`src/rtl/video_pkg.sv`:
```
// Shared constants, FSM encoding and helpers for the video resampler slice.
// Latency: n/a (package only).
// Backpressure: n/a (package only).
package video_pkg;

    localparam int NTSC_RES_H    = 720;
    localparam int VGA_RES_H_ACT = 640;
    localparam int VGA_RES_V_ACT = 480;

    typedef enum logic [1:0] {
        WAIT_SOF,
        ACTIVE_LINE,
        SKIP_LINE
    } state_t;

    // Ceiling log2 for sizing counters from elaboration-time parameters.
    function automatic int clog2(input int value);
        int r;
        r = 0;
        for (int i = 0; i < 31; i++) begin
            if ((32'sd1 <<< i) < value) begin
                r = i + 1;
            end
        end
        return r;
    endfunction

endpackage

```
`src/rtl/video_resampler_ratio_accumulator.sv`:
```
// Bresenham keep/drop decision: keeps TOTAL-DROP of every TOTAL steps, spread evenly.
// Latency: keep is combinational from the current accumulator (with clear applied); state updates on step.
// Backpressure: none; the caller only pulses step for items it actually consumes.
module ratio_accumulator
    import video_pkg::*;
#(
    parameter int TOTAL = 720,
    parameter int DROP  = 80
) (
    input  logic clk,
    input  logic areset,
    input  logic clear,
    input  logic step,
    output logic keep
);

    // One extra bit so acc + DROP never wraps (acc < TOTAL, DROP <= TOTAL).
    localparam int AW = clog2(TOTAL) + 1;
    localparam logic [AW-1:0] TOTAL_A = AW'(TOTAL);
    localparam logic [AW-1:0] DROP_A  = AW'(DROP);

    logic [AW-1:0] acc;
    logic [AW-1:0] base;
    logic [AW-1:0] sum;

    // A clear coinciding with a step means the item is judged from a fresh accumulator.
    always_comb begin
        base = clear ? '0 : acc;
        sum  = base + DROP_A;
        keep = (sum < TOTAL_A);
    end

    // Advance on step (subtracting TOTAL on a drop), otherwise honour a bare clear.
    always_ff @(posedge clk or posedge areset) begin
        if (areset) begin
            acc <= '0;
        end else if (step) begin
            acc <= keep ? sum : (sum - TOTAL_A);
        end else if (clear) begin
            acc <= '0;
        end
    end

endmodule

```
`src/rtl/video_resampler.sv`:
```
// Decimates IN_H x IN_V active video to OUT_H x OUT_V, tagging kept pixels with sol/sof and x/y.
// Latency: exactly one clk from an input pixel to its registered output.
// Backpressure: none; in_valid low simply stalls all state and output is never stalled.
module video_resampler
    import video_pkg::*;
#(
    parameter int DATA_W = 16,
    parameter int IN_H   = NTSC_RES_H,
    parameter int OUT_H  = VGA_RES_H_ACT,
    parameter int IN_V   = VGA_RES_V_ACT,
    parameter int OUT_V  = VGA_RES_V_ACT,
    parameter int X_W    = 11,
    parameter int Y_W    = 11
) (
    input  logic              clk,
    input  logic              areset,
    input  logic [DATA_W-1:0] in_data,
    input  logic              in_valid,
    input  logic              in_sol,
    input  logic              in_sof,
    input  logic              bypass,
    output logic [DATA_W-1:0] out_data,
    output logic              out_valid,
    output logic              out_sol,
    output logic              out_sof,
    output logic [X_W-1:0]    out_x,
    output logic [Y_W-1:0]    out_y,
    output logic              err_long,
    output logic              err_short,
    output logic              err_frame
);

    localparam logic [X_W-1:0] OUT_H_X = X_W'(OUT_H);
    localparam logic [Y_W-1:0] OUT_V_Y = Y_W'(OUT_V);

    state_t         state, state_nx;
    logic           bypass_q, byp_eff;
    logic [X_W-1:0] col, col_cur, col_nx;
    logic [Y_W-1:0] row, row_cur, row_nx;
    logic [Y_W-1:0] line_y, line_y_nx;
    logic           accept, sof_acc, sol_acc, line_keep;
    logic           h_step, h_keep, v_keep;
    logic           px_keep, px_out, long_err, short_err, frame_err;

    ratio_accumulator #(.TOTAL(IN_H), .DROP(IN_H - OUT_H)) u_hacc (
        .clk    (clk),
        .areset (areset),
        .clear  (sol_acc),
        .step   (h_step),
        .keep   (h_keep)
    );

    ratio_accumulator #(.TOTAL(IN_V), .DROP(IN_V - OUT_V)) u_vacc (
        .clk    (clk),
        .areset (areset),
        .clear  (sof_acc),
        .step   (sol_acc),
        .keep   (v_keep)
    );

    // Line/pixel decisions for the current input beat; everything holds when nothing is accepted.
    always_comb begin
        accept    = in_valid && ((state != WAIT_SOF) || in_sof);
        sof_acc   = accept && in_sof;
        sol_acc   = accept && (in_sol || in_sof);
        byp_eff   = sof_acc ? bypass : bypass_q;
        row_cur   = sof_acc ? '0 : row;
        line_keep = v_keep || byp_eff;
        state_nx  = state;
        row_nx    = row_cur;
        line_y_nx = line_y;
        frame_err = 1'b0;
        if (sol_acc) begin
            if (line_keep && (row_cur < OUT_V_Y)) begin
                state_nx  = ACTIVE_LINE;
                line_y_nx = row_cur;
                row_nx    = row_cur + 1'b1;
            end else begin
                // A kept line past OUT_V is discarded like a dropped one, but flagged.
                state_nx  = SKIP_LINE;
                frame_err = line_keep;
            end
        end
        short_err = sol_acc && (state == ACTIVE_LINE) && (col != OUT_H_X);
        col_cur   = sol_acc ? '0 : col;
        h_step    = accept && (state_nx == ACTIVE_LINE);
        px_keep   = h_step && (h_keep || byp_eff);
        px_out    = px_keep && (col_cur < OUT_H_X);
        long_err  = px_keep && !px_out;
        // col saturates at OUT_H so an over-long line does not also count as short.
        col_nx    = px_out ? (col_cur + 1'b1) : col_cur;
    end

    // Register FSM, counters and every output; reset drops output immediately.
    always_ff @(posedge clk or posedge areset) begin
        if (areset) begin
            state     <= WAIT_SOF;
            bypass_q  <= 1'b0;
            col       <= '0;
            row       <= '0;
            line_y    <= '0;
            out_data  <= '0;
            out_valid <= 1'b0;
            out_sol   <= 1'b0;
            out_sof   <= 1'b0;
            out_x     <= '0;
            out_y     <= '0;
            err_long  <= 1'b0;
            err_short <= 1'b0;
            err_frame <= 1'b0;
        end else begin
            state     <= state_nx;
            bypass_q  <= byp_eff;
            col       <= col_nx;
            row       <= row_nx;
            line_y    <= line_y_nx;
            out_valid <= px_out;
            out_sol   <= px_out && (col_cur == '0);
            out_sof   <= px_out && (col_cur == '0) && (line_y_nx == '0);
            err_long  <= long_err;
            err_short <= short_err;
            err_frame <= frame_err;
            if (px_out) begin
                out_data <= in_data;
                out_x    <= col_cur;
                out_y    <= line_y_nx;
            end
        end
    end

endmodule
```
`config.mk`:
```
export PLATFORM = asap7
export DESIGN_NAME = video_resampler
export DESIGN_NICKNAME = d
export VERILOG_FILES = /design/src/rtl/video_pkg.sv /design/src/rtl/video_resampler_ratio_accumulator.sv /design/src/rtl/video_resampler.sv
export SDC_FILE = /design/constraint.sdc
export NUM_CORES = 1
export LEC_CHECK = 0
export BUFFER_PORTS_ARGS = -buffer_cell BUFx2_ASAP7_75t_R
export CAP_MARGIN = 20
export CELL_PAD_IN_SITES_DETAIL_PLACEMENT = 0
export CELL_PAD_IN_SITES_GLOBAL_PLACEMENT = 1
export CORE_AREA = 1.5 1.5 12.3 16.7
export CORNER = BC
export CTS_CLUSTER_SIZE = 16
export DETAILED_ROUTE_END_ITERATION = 8
export DIE_AREA = 0 0 13.8 18.2
export PLACE_DENSITY_LB_ADDON = 0.1
export SLEW_MARGIN = 20
export SYNTH_ARGS = -nofsm -noshare
export SYNTH_HDL_FRONTEND = slang
export SYNTH_SLANG_ARGS = --single-unit
```
`constraint.sdc`:
```
# times in ps, capacitances in fF
create_clock -name clk -period 290 [get_ports clk]
set_input_delay 14.5 -clock clk [delete_from_list [all_inputs] [get_ports clk]]
set_output_delay 14.5 -clock clk [all_outputs]
set_load 5 [all_outputs]
```
==> results of run 1 <==
power by group through the flow:
stage | sequential [mW] | combinational [mW] | clock (mW)
3_3_place_gp | 0.550 | 0.532 | 0
4_1_cts | 0.540 | 0.546 | 0.284
2_1_floorplan | 0.544 | 0.440 | 0
3_5_place_dp | 0.552 | 0.534 | 0
5_1_grt | 0.544 | 0.567 | 0.299
6_report | 0.539 | 0.542 | 0.279
sequential cells by signal, summed over array words and instances (netlist names), 2 cells and up:
| name | flops |
|---|---|
| out_data | 16 |
| col | 11 |
| line_y | 11 |
| out_x | 11 |
| out_y | 11 |
| row | 11 |
| u_hacc.acc | 7 |
| u_vacc.acc | 5 |
| state | 2 |
cell type report:
type,count,area [sq um]
timing repair buffer,115,8.69
fill,883,77.8
tie,92,4.02
clock buffer,9,0.919
multi-input combinational,255,26.2
inverter,67,2.99
sequential,92,34.9
clock inverter,7,0.904
tap,110,3.21
stage by stage:
step           hold WS, ps  power [mW]  std cells
2_1_floorplan         29.8       0.984        528
3_3_place_gp          32.7        1.08        694
4_1_cts              0.586        1.37        746
5_1_grt               1.58        1.41        747
3_5_place_dp          33.7        1.09        694
6_report              2.35        1.36        747
worst register-to-register path, stage delays in order (launching register included):
cell         delay, ps
DFFASRHQNx1         55
OR4x2               41
AO221x1             29
AO31x2              26
INVx3                8
OR4x2               16
BUFx6f              26
OR2x2               37
OA21x2              15
cell usage after synthesis (all sizes together) (2+ instances only):
cell,number
OAI21,10
NAND2,20
BUF,22
DFFASRHQN,92
XNOR2,10
XOR2,7
NOR2,11
AOI211,3
AO221,2
OAI22,2
AND4,12
OR3,13
AOI21,5
INV,67
AO21,30
OR5,3
OA21,37
AND2,18
AND3,23
AO32,2
OR2,27
OA211,4
AND5,5
OR4,6
worst max path at each step:
stage | end | slack, ps | cells past startpoint | startpoint
2_1_floorplan | col[1]$_DFF_PP0_ | 56 | 8 | u_hacc.acc[8]$_DFF_PP0_
3_3_place_gp | out_data[14]$_DFFE_PP0P_ | 34 | 8 | u_vacc.acc[5]$_DFF_PP0_
3_5_place_dp | out_data[14]$_DFFE_PP0P_ | 29 | 8 | u_vacc.acc[5]$_DFF_PP0_
4_1_cts | out_data[14]$_DFFE_PP0P_ | 27 | 8 | u_vacc.acc[5]$_DFF_PP0_
5_1_grt | out_data[9]$_DFFE_PP0P_ | 13 | 8 | u_vacc.acc[5]$_DFF_PP0_
6_report | out_data[12]$_DFFE_PP0P_ | 22 | 8 | u_vacc.acc[5]$_DFF_PP0_
routing by layer:
layer	wire, um	global-route usage [%]
M6	0	0
M5	30	1.63
M7	0	0
M3	648	13.1
M2	544	14.7
M4	64	1.46
cell families after synthesis:
logic type                after synthesis
buffers and inverters                  89
DFF                                    92
other                                   1
xor gates and xnor gates               17
AOI/OAI and AO/OA                      98
and+or+nand+nor                       140
repair_timing:
| item | in CTS | in global routing |
|---|---|---|
| setup buffers | 0 | 0 |
| hold endpoints to repair | 43 | 4 |
| hold buffers | 36 | 1 |
==> impl_metrics.tcl, run 1 <==
set metrics [dict create \
    synth-simple-area-share_pct 19.5 \
    ant_nets 0 \
    ios 66 \
    final_common_cell "BUFx2" \
    grt_pass1_wl_mm 2.11 \
    cts_tree "built" \
    syn_area_sq_um 66.3 \
    cts_buffer_depth 2 \
    clock_latency_ps 49 \
    syn_area_per_cell_sq_um 0.152 \
    synth_compound_area_share_pct 15.8 \
    final_cell_mix "BUFx2, DFFASRHQNx1, TIEHIx1" \
    hpwlAfterDp_um 942 \
    dr.first_iter.drc_count 96 \
    max_stage_delay_ps 55 \
    post-route-period-util_pct 92.4 \
    hold_viol_final 0 \
    path_clk_slew_ps 22 \
    p_leak_nw 38.2 \
    whs_path_depth 3 \
    hold_class "in -> reg" \
    internal-power_mw 0.815 \
    start_util_pct 41.5 \
    yosysSeqAreaShare_pct 52.6 \
    firstDrtPassIters 3 \
    required_ps 326 \
    place_congestion 0.537 \
    design_area_sq_um 81.8 \
    fin_ws_ps 22.2 \
    fp.coreArea_sq_um 160 \
    tightest_slew_ps 104 \
    drive_gt1_share_pct 37.8 \
    dr_total_vias 4476 \
    cp_max_fo 50 \
    drv_cap 0 \
    startpoint_type "flop" \
    fin_util_pct 51.3 \
    first_global_vias 4320 \
    crit_path_cell_trace "OR4x2, AO221x1, AO31x2, INVx3, OR4x2, BUFx6f, OR2x2, OA21x2" \
    synth_comb_area_leader "simple AND/OR/NAND/NOR gates" \
    seqPwrFrac_pct 39.7 \
    synth_top_area_share_pct 52.6 \
    grt_overflow 0 \
    synth_xor_area_share_pct 4.16 \
    worstReg2RegEnd "out_data[12]$_DFFE_PP0P_" \
    min_to "row[3]$_DFF_PP0_" \
    finClkSkew_ps 3.54 \
    reg2reg_slack_ps 22 \
    slew_violations 0 \
    avgRoutedWirePerCell_um 1.72 \
    htree_levels 3 \
    vdd_drop_max_uv 6520 \
    cp_common_cell "OR4x2" \
    endpoint_kind "flop" \
    report.final.setup_viol 0 \
    cts_resized 0 \
    yosys.area_share.adder_pct 0 \
    n_antenna_cell 0 \
    die_y_um 18.2 \
    syn2layout_area_growth_pct 23.4 \
    status "finished, final reports clean" \
    dieArea_sq_um 251 \
    totalWireLength_mm 1.29 \
    period_minus_slack_ps 268 \
    slew_headroom_pct 67.5 \
    synth-seq-cells 92 \
    pre_cts_slack_ps 29.3 \
    p_sw_share_pct 40.1 \
    crit_family "simple AND/OR/NAND/NOR gates" \
    r2r_start "u_vacc.acc[5]$_DFF_PP0_" \
    synth_cell_type_count 39 \
    ys_warn_count 1 \
    grt_usage_pct 6.34 \
    critPathBufInv 2 \
    ys_top_cells_by_area "DFFASRHQNx1, OA21x2, INVx1" \
    tns_ps 0 \
    cts_made_buffers 9 \
    cts_root_buf "BUFx4" \
    combinationalPowerShare_pct 39.8 \
    cp.arrival_ps 304 \
    hold_start "in_valid" \
    layout.nets 654 \
    p_per_area_nw_per_um2 16600 \
    numPortBuffers 65 \
    p_clk_share_pct 20.5 \
    vias_per_cell 5.99 \
    grt_max_degree 51 \
    path_class "reg -> reg" \
    synthArstFlopShare_pct 100 \
    place_area_sq_um 77.3 \
    synth_top_cell_by_area "DFFASRHQNx1" \
    r2r_cells 8 \
    rsz0062_at_grt "false" \
    chipWidth_um 13.8 \
    syn_inst 437 \
    max_freq_ghz 3.73 \
    power.switching_mw 0.545 \
    slowest_stage "DFFASRHQNx1" \
    drc 0 \
    rows 55 \
    clock_sinks 92 \
    synthFlopType "DFFASRHQNx1" \
]
No activity file was read; power rests on OpenSTA's default activity.
==> run 2: changes to the inputs <==
Settings changed: RECOVER_POWER from default to 50.
==> run 2 against run 1 <==
Fmax is essentially flat. Clock power is essentially flat. Power is essentially flat. Design area is essentially flat.
==> impl_metrics.tcl, run 2 (synthesis gave the netlist of run 1 again) <==
set metrics [dict create \
    period_minus_slack_ps 268 \
    m3_usage_pct 13.1 \
    endpoint_kind "flop" \
    ios 66 \
    die_y_um 18.2 \
    finClkSkew_ps 3.57 \
    slew_headroom_pct 48.8 \
    r2r_cells 8 \
    cp_common_cell "OR4x2" \
    status "finished, final reports clean" \
    crit_path_cell_trace "OR4x2, AO221x1, AO31x2, INVx3, OR4x2, BUFx6f, OR2x2, OA21x2" \
    slowest_stage "DFFASRHQNx1" \
    tns_ps 0 \
    worstReg2RegEnd "out_data[12]$_DFFE_PP0P_" \
    report.final.setup_viol 0 \
    grt_max_degree 51 \
    clock_sinks 92 \
    n_antenna_cell 0 \
    grt_usage_pct 6.34 \
    worstSetupEndpoint "out_data[12]$_DFFE_PP0P_" \
    p_per_area_nw_per_um2 16600 \
    place_congestion 0.537 \
    numPortBuffers 65 \
    grt_pass1_wl_mm 2.11 \
    max_freq_ghz 3.73 \
    rsz0062_at_grt "false" \
    cp.arrival_ps 304 \
    p_leak_nw 38.1 \
    dr.first_iter.drc_count 95 \
    startpoint_type "flop" \
    layout.nets 654 \
    r2r_start "u_vacc.acc[5]$_DFF_PP0_" \
    cts_made_buffers 9 \
    final_common_cell "BUFx2" \
    cts_buffer_depth 2 \
    vias_per_cell 5.99 \
    slew_violations 0 \
    cp_max_fo 50 \
    start_util_pct 41.5 \
    largest_register "out_data" \
    rows 55 \
    first_global_vias 4320 \
    clock_latency_ps 49 \
    crit_start "u_vacc.acc[5]$_DFF_PP0_" \
    reg2reg_slack_ps 22 \
    syn2layout_area_growth_pct 23.3 \
    avgRoutedWirePerCell_um 1.73 \
    htree_levels 3 \
    fp.coreArea_sq_um 160 \
    critPathBufInv 2 \
    whs_path_depth 3 \
    fin_util_pct 51.2 \
    crit_cells 8 \
    path_clk_slew_ps 22 \
    cts_resized 0 \
    use_m4_pct 1.46 \
    final_cell_mix "BUFx2, DFFASRHQNx1, TIEHIx1" \
    cts_root_buf "BUFx4" \
    tightest_slew_ps 164 \
    total_power_mw 1.36 \
    hold_class "in -> reg" \
    hpwlAfterDp_um 942 \
    firstDrtPassIters 3 \
    crit_family "simple AND/OR/NAND/NOR gates" \
    nFillCells 886 \
    post-route-period-util_pct 92.3 \
    path_class "reg -> reg" \
    hold_viol_final 0 \
    max_stage_delay_ps 55 \
    vdd_drop_max_uv 6520 \
    drc 0 \
    grt_overflow 0 \
    dr_total_vias 4476 \
    drv_cap 0 \
    largest_reg_flops 16 \
    chipWidth_um 13.8 \
    m2_usage_pct 14.7 \
    cts_tree "built" \
    ant_nets 0 \
    required_ps 326 \
    grt-busiest-layer "M2" \
    dieArea_sq_um 251 \
    drive_gt1_share_pct 37.5 \
    totalWireLength_mm 1.29 \
]
run 2: changes by cell type in the layout (fill, tap and decap cells not counted):
cell    previous run  this run
BUFx2            102       104
BUFx3             11         9
INVx1             64        65
AO21x2             1         0
INVx2              2         1
AO21x1            29        30
run 2: area by class of cell:
type / instances / area [sq um] / share of cell area [%]
Tie cell: 92 / 4.02 / 4.92
Tap cell: 110 / 3.21 / 3.92
Clock inverter: 7 / 0.904 / 1.11
Clock buffer: 9 / 0.919 / 1.12
Sequential cell: 92 / 34.9 / 42.7
Inverter: 67 / 2.97 / 3.64
Timing Repair Buffer: 115 / 8.66 / 10.6
Multi-Input combinational cell: 255 / 26.2 / 32.0
run 2: power by group:
part | total (mW) | internal [mW] | switching [mW]
Combinational | 0.541 | 0.241 | 0.300
Clock | 0.279 | 0.0939 | 0.185
Sequential | 0.539 | 0.480 | 0.0592
run 2: metal layers:
| layer | up-vias | wire [um] | part of all wire [%] |
|---|---|---|---|
| M1 | 1736 | - | - |
| M2 | 2549 | 544 | 42 |
| M3 | 156 | 649 | 50 |
| M4 | 35 | 64 | 5.0 |
| M5 | 0 | 30 | 2.3 |
| M6 | 0 | 0 | 0 |
| M7 | - | 0 | 0 |
run 2: how the worst min path moves through the flow:
stage                                    end  startpoint
floorplan            out_data[0]$_DFFE_PP0P_  in_data[0]
global placement    out_data[14]$_DFFE_PP0P_      areset
detailed placement  out_data[11]$_DFFE_PP0P_      areset
CTS                 out_data[11]$_DFFE_PP0P_      areset
global route              bypass_q$_DFF_PP0_      bypass
finish                      row[3]$_DFF_PP0_    in_valid
run 2: worst min-delay path, stage by stage:
cell and delay, ps:
BUFx2 20, NAND2x1 15, AND3x1 14
run 2: timing repair:
action	CTS	global route
endpoints found under the hold margin	43	4
hold buffers	36	1
setup buffers	0	0
run 2: per-stage QoR:
step	std cells	instance area, sq um	hold slack, ps	worst slack, ps
4_1_cts	746	81.7	0.586	27.2
3_3_place_gp	694	77.3	32.7	34.2
2_1_floorplan	528	70.3	29.8	55.6
3_5_place_dp	694	77.3	33.7	29.3
5_1_grt	747	81.7	1.58	13.3
6_report	747	81.7	2.40	22.3
==> run 3: changes to the inputs <==
Settings changed: CORE_AREA 1.5 1.5 12.3 16.7 to 1.5 1.5 14.9 13.8, DIE_AREA 0 0 13.8 18.2 to 0 0 16.4 15.3.
==> run 3 against run 2 <==
Clock skew increased by 0.34 ps. Sequential cell count stayed put. Core utilization fell by 1.1 points. Sequential power barely moved. Worst hold slack improved by 1.4 ps. Register-to-register slack gained 15 ps.
==> impl_metrics.tcl, run 3 (synthesis gave the netlist of run 1 again) <==
set metrics [dict create \
    required_ps 326 \
    drt-m2-wl_um 574 \
    finClkSkew_ps 3.91 \
    fp.coreArea_sq_um 162 \
    hpwlAfterDp_um 928 \
    tightest_slew_ps 316 \
    wl_m3_um 593 \
    fin_util_pct 50.1 \
    numPortBuffers 65 \
    syn2layout_area_growth_pct 22.5 \
    place_congestion 0.539 \
    final_cell_mix "BUFx2, DFFASRHQNx1, TIEHIx1" \
    vias_per_cell 6.30 \
    grt_overflow 0 \
    cts_made_buffers 9 \
    ios 66 \
    die_y_um 15.3 \
    drive_gt1_share_pct 37.6 \
    multi_input_area_sq_um 26.2 \
    max_freq_ghz 3.96 \
    ant_nets 0 \
    nFillCells 855 \
    drv_cap 0 \
    clock_sinks 92 \
    cts_setup_buffers 0 \
    clock_latency_ps 50 \
    cp_max_fo 11 \
    cts_tree "built" \
    rsz0062_at_grt "false" \
    slew_violations 0 \
    report.final.setup_viol 0 \
    first_global_vias 4211 \
    firstDrtPassIters 3 \
    layout.nets 653 \
    design_area_sq_um 81.2 \
    startpoint_type "flop" \
    dr_total_vias 4574 \
    p_per_area_nw_per_um2 16900 \
    totalWireLength_mm 1.31 \
    cts_buffer_depth 2 \
    grt_max_degree 93 \
    total_power_mw 1.37 \
    grt_usage_pct 6.56 \
    place_area_sq_um 76.8 \
    path_clk_slew_ps 21 \
    status "finished, final reports clean" \
    avgRoutedWirePerCell_um 1.81 \
    dieArea_sq_um 251 \
    dr_wl_m4_um 107 \
    hold_viol_final 0 \
    dr.first_iter.drc_count 112 \
    rows 45 \
    cts_root_buf "BUFx4" \
    final_common_cell "BUFx2" \
    slew_headroom_pct 1.40 \
    r2r_start "u_vacc.acc[5]$_DFF_PP0_" \
    period_minus_slack_ps 253 \
    p_leak_nw 38.2 \
    post-route-period-util_pct 87.1 \
    start_util_pct 40.9 \
    hold_class "in -> reg" \
    htree_levels 3 \
    chipWidth_um 16.4 \
    drc 0 \
    vdd_drop_max_uv 4280 \
    tns_ps 0 \
    cp.arrival_ps 288 \
    n_antenna_cell 0 \
    largest_register "out_data" \
    endpoint_kind "flop" \
    crit_start "u_vacc.acc[5]$_DFF_PP0_" \
    register_area_sq_um 34.9 \
    largest_reg_flops 16 \
    grt_pass1_wl_mm 2.11 \
    path_class "reg -> reg" \
    hold_start "in_sof" \
]
-- run 3: worst max-delay path, stage by stage, from the launching register on --
cell and delay [ps]:
DFFASRHQNx1 55, OR4x2 41, AO221x1 29, AO31x2 26, INVx3 8, OR4x2 18
BUFx3 23, OR3x1 15, AND3x2 19
-- run 3: stage by stage --
stage	hold slack [ps]	cells	setup WS, ps
floorplan	29.8	528	55.6
global placement	38.9	675	47.4
detailed placement	39.1	675	42.4
CTS	2.51	725	38.9
global route	2.45	726	30.1
finish	3.83	726	37.4
-- run 3: cell type report --
cell class	instances	share of cell area (%)
inverter	67	3.66
timing repair buffer	114	10.6
clock buffer	10	1.42
tap	90	3.23
clock inverter	6	0.916
sequential	92	43.0
multi-input combinational	255	32.2
tie	92	4.96
-- run 3: power breakdown --
part | leakage [nW] | switching, mW | internal [mW]
registers | 10.0 | 0.0591 | 0.481
clock network | 1.32 | 0.176 | 0.112
logic | 26.8 | 0.301 | 0.242
total | 38.2 | 0.536 | 0.835
-- run 3: worst paths after layout --
path | end | depth (start not counted) | slack, ps
setup / recovery | col[1]$_DFF_PP0_ | 8 | 37
hold / removal | bypass_q$_DFF_PP0_ | 3 | 4
setup reg to reg | col[1]$_DFF_PP0_ | 8 | 37
hold reg to reg | out_x[9]$_DFFE_PP0P_ | 1 | 39
max in group asynchronous | u_hacc.acc[9]$_DFF_PP0_ | 5 | 158
min in group asynchronous | out_x[10]$_DFFE_PP0P_ | 5 | 63
-- run 3: metal layers --
layer,vias up,track usage (%),part of all wire [%]
M5,0,2.09,2.7
M6,0,0,0
M1,1737,-,-
M4,37,1.64,8.2
M2,2583,16.5,44
M3,217,12.0,45
M7,-,0,0
-- run 3: repair_timing --
item / in CTS / in global routing
gates resized for setup: 0 / 0
hold endpoints to repair: 52 / 1
hold buffers: 34 / 1
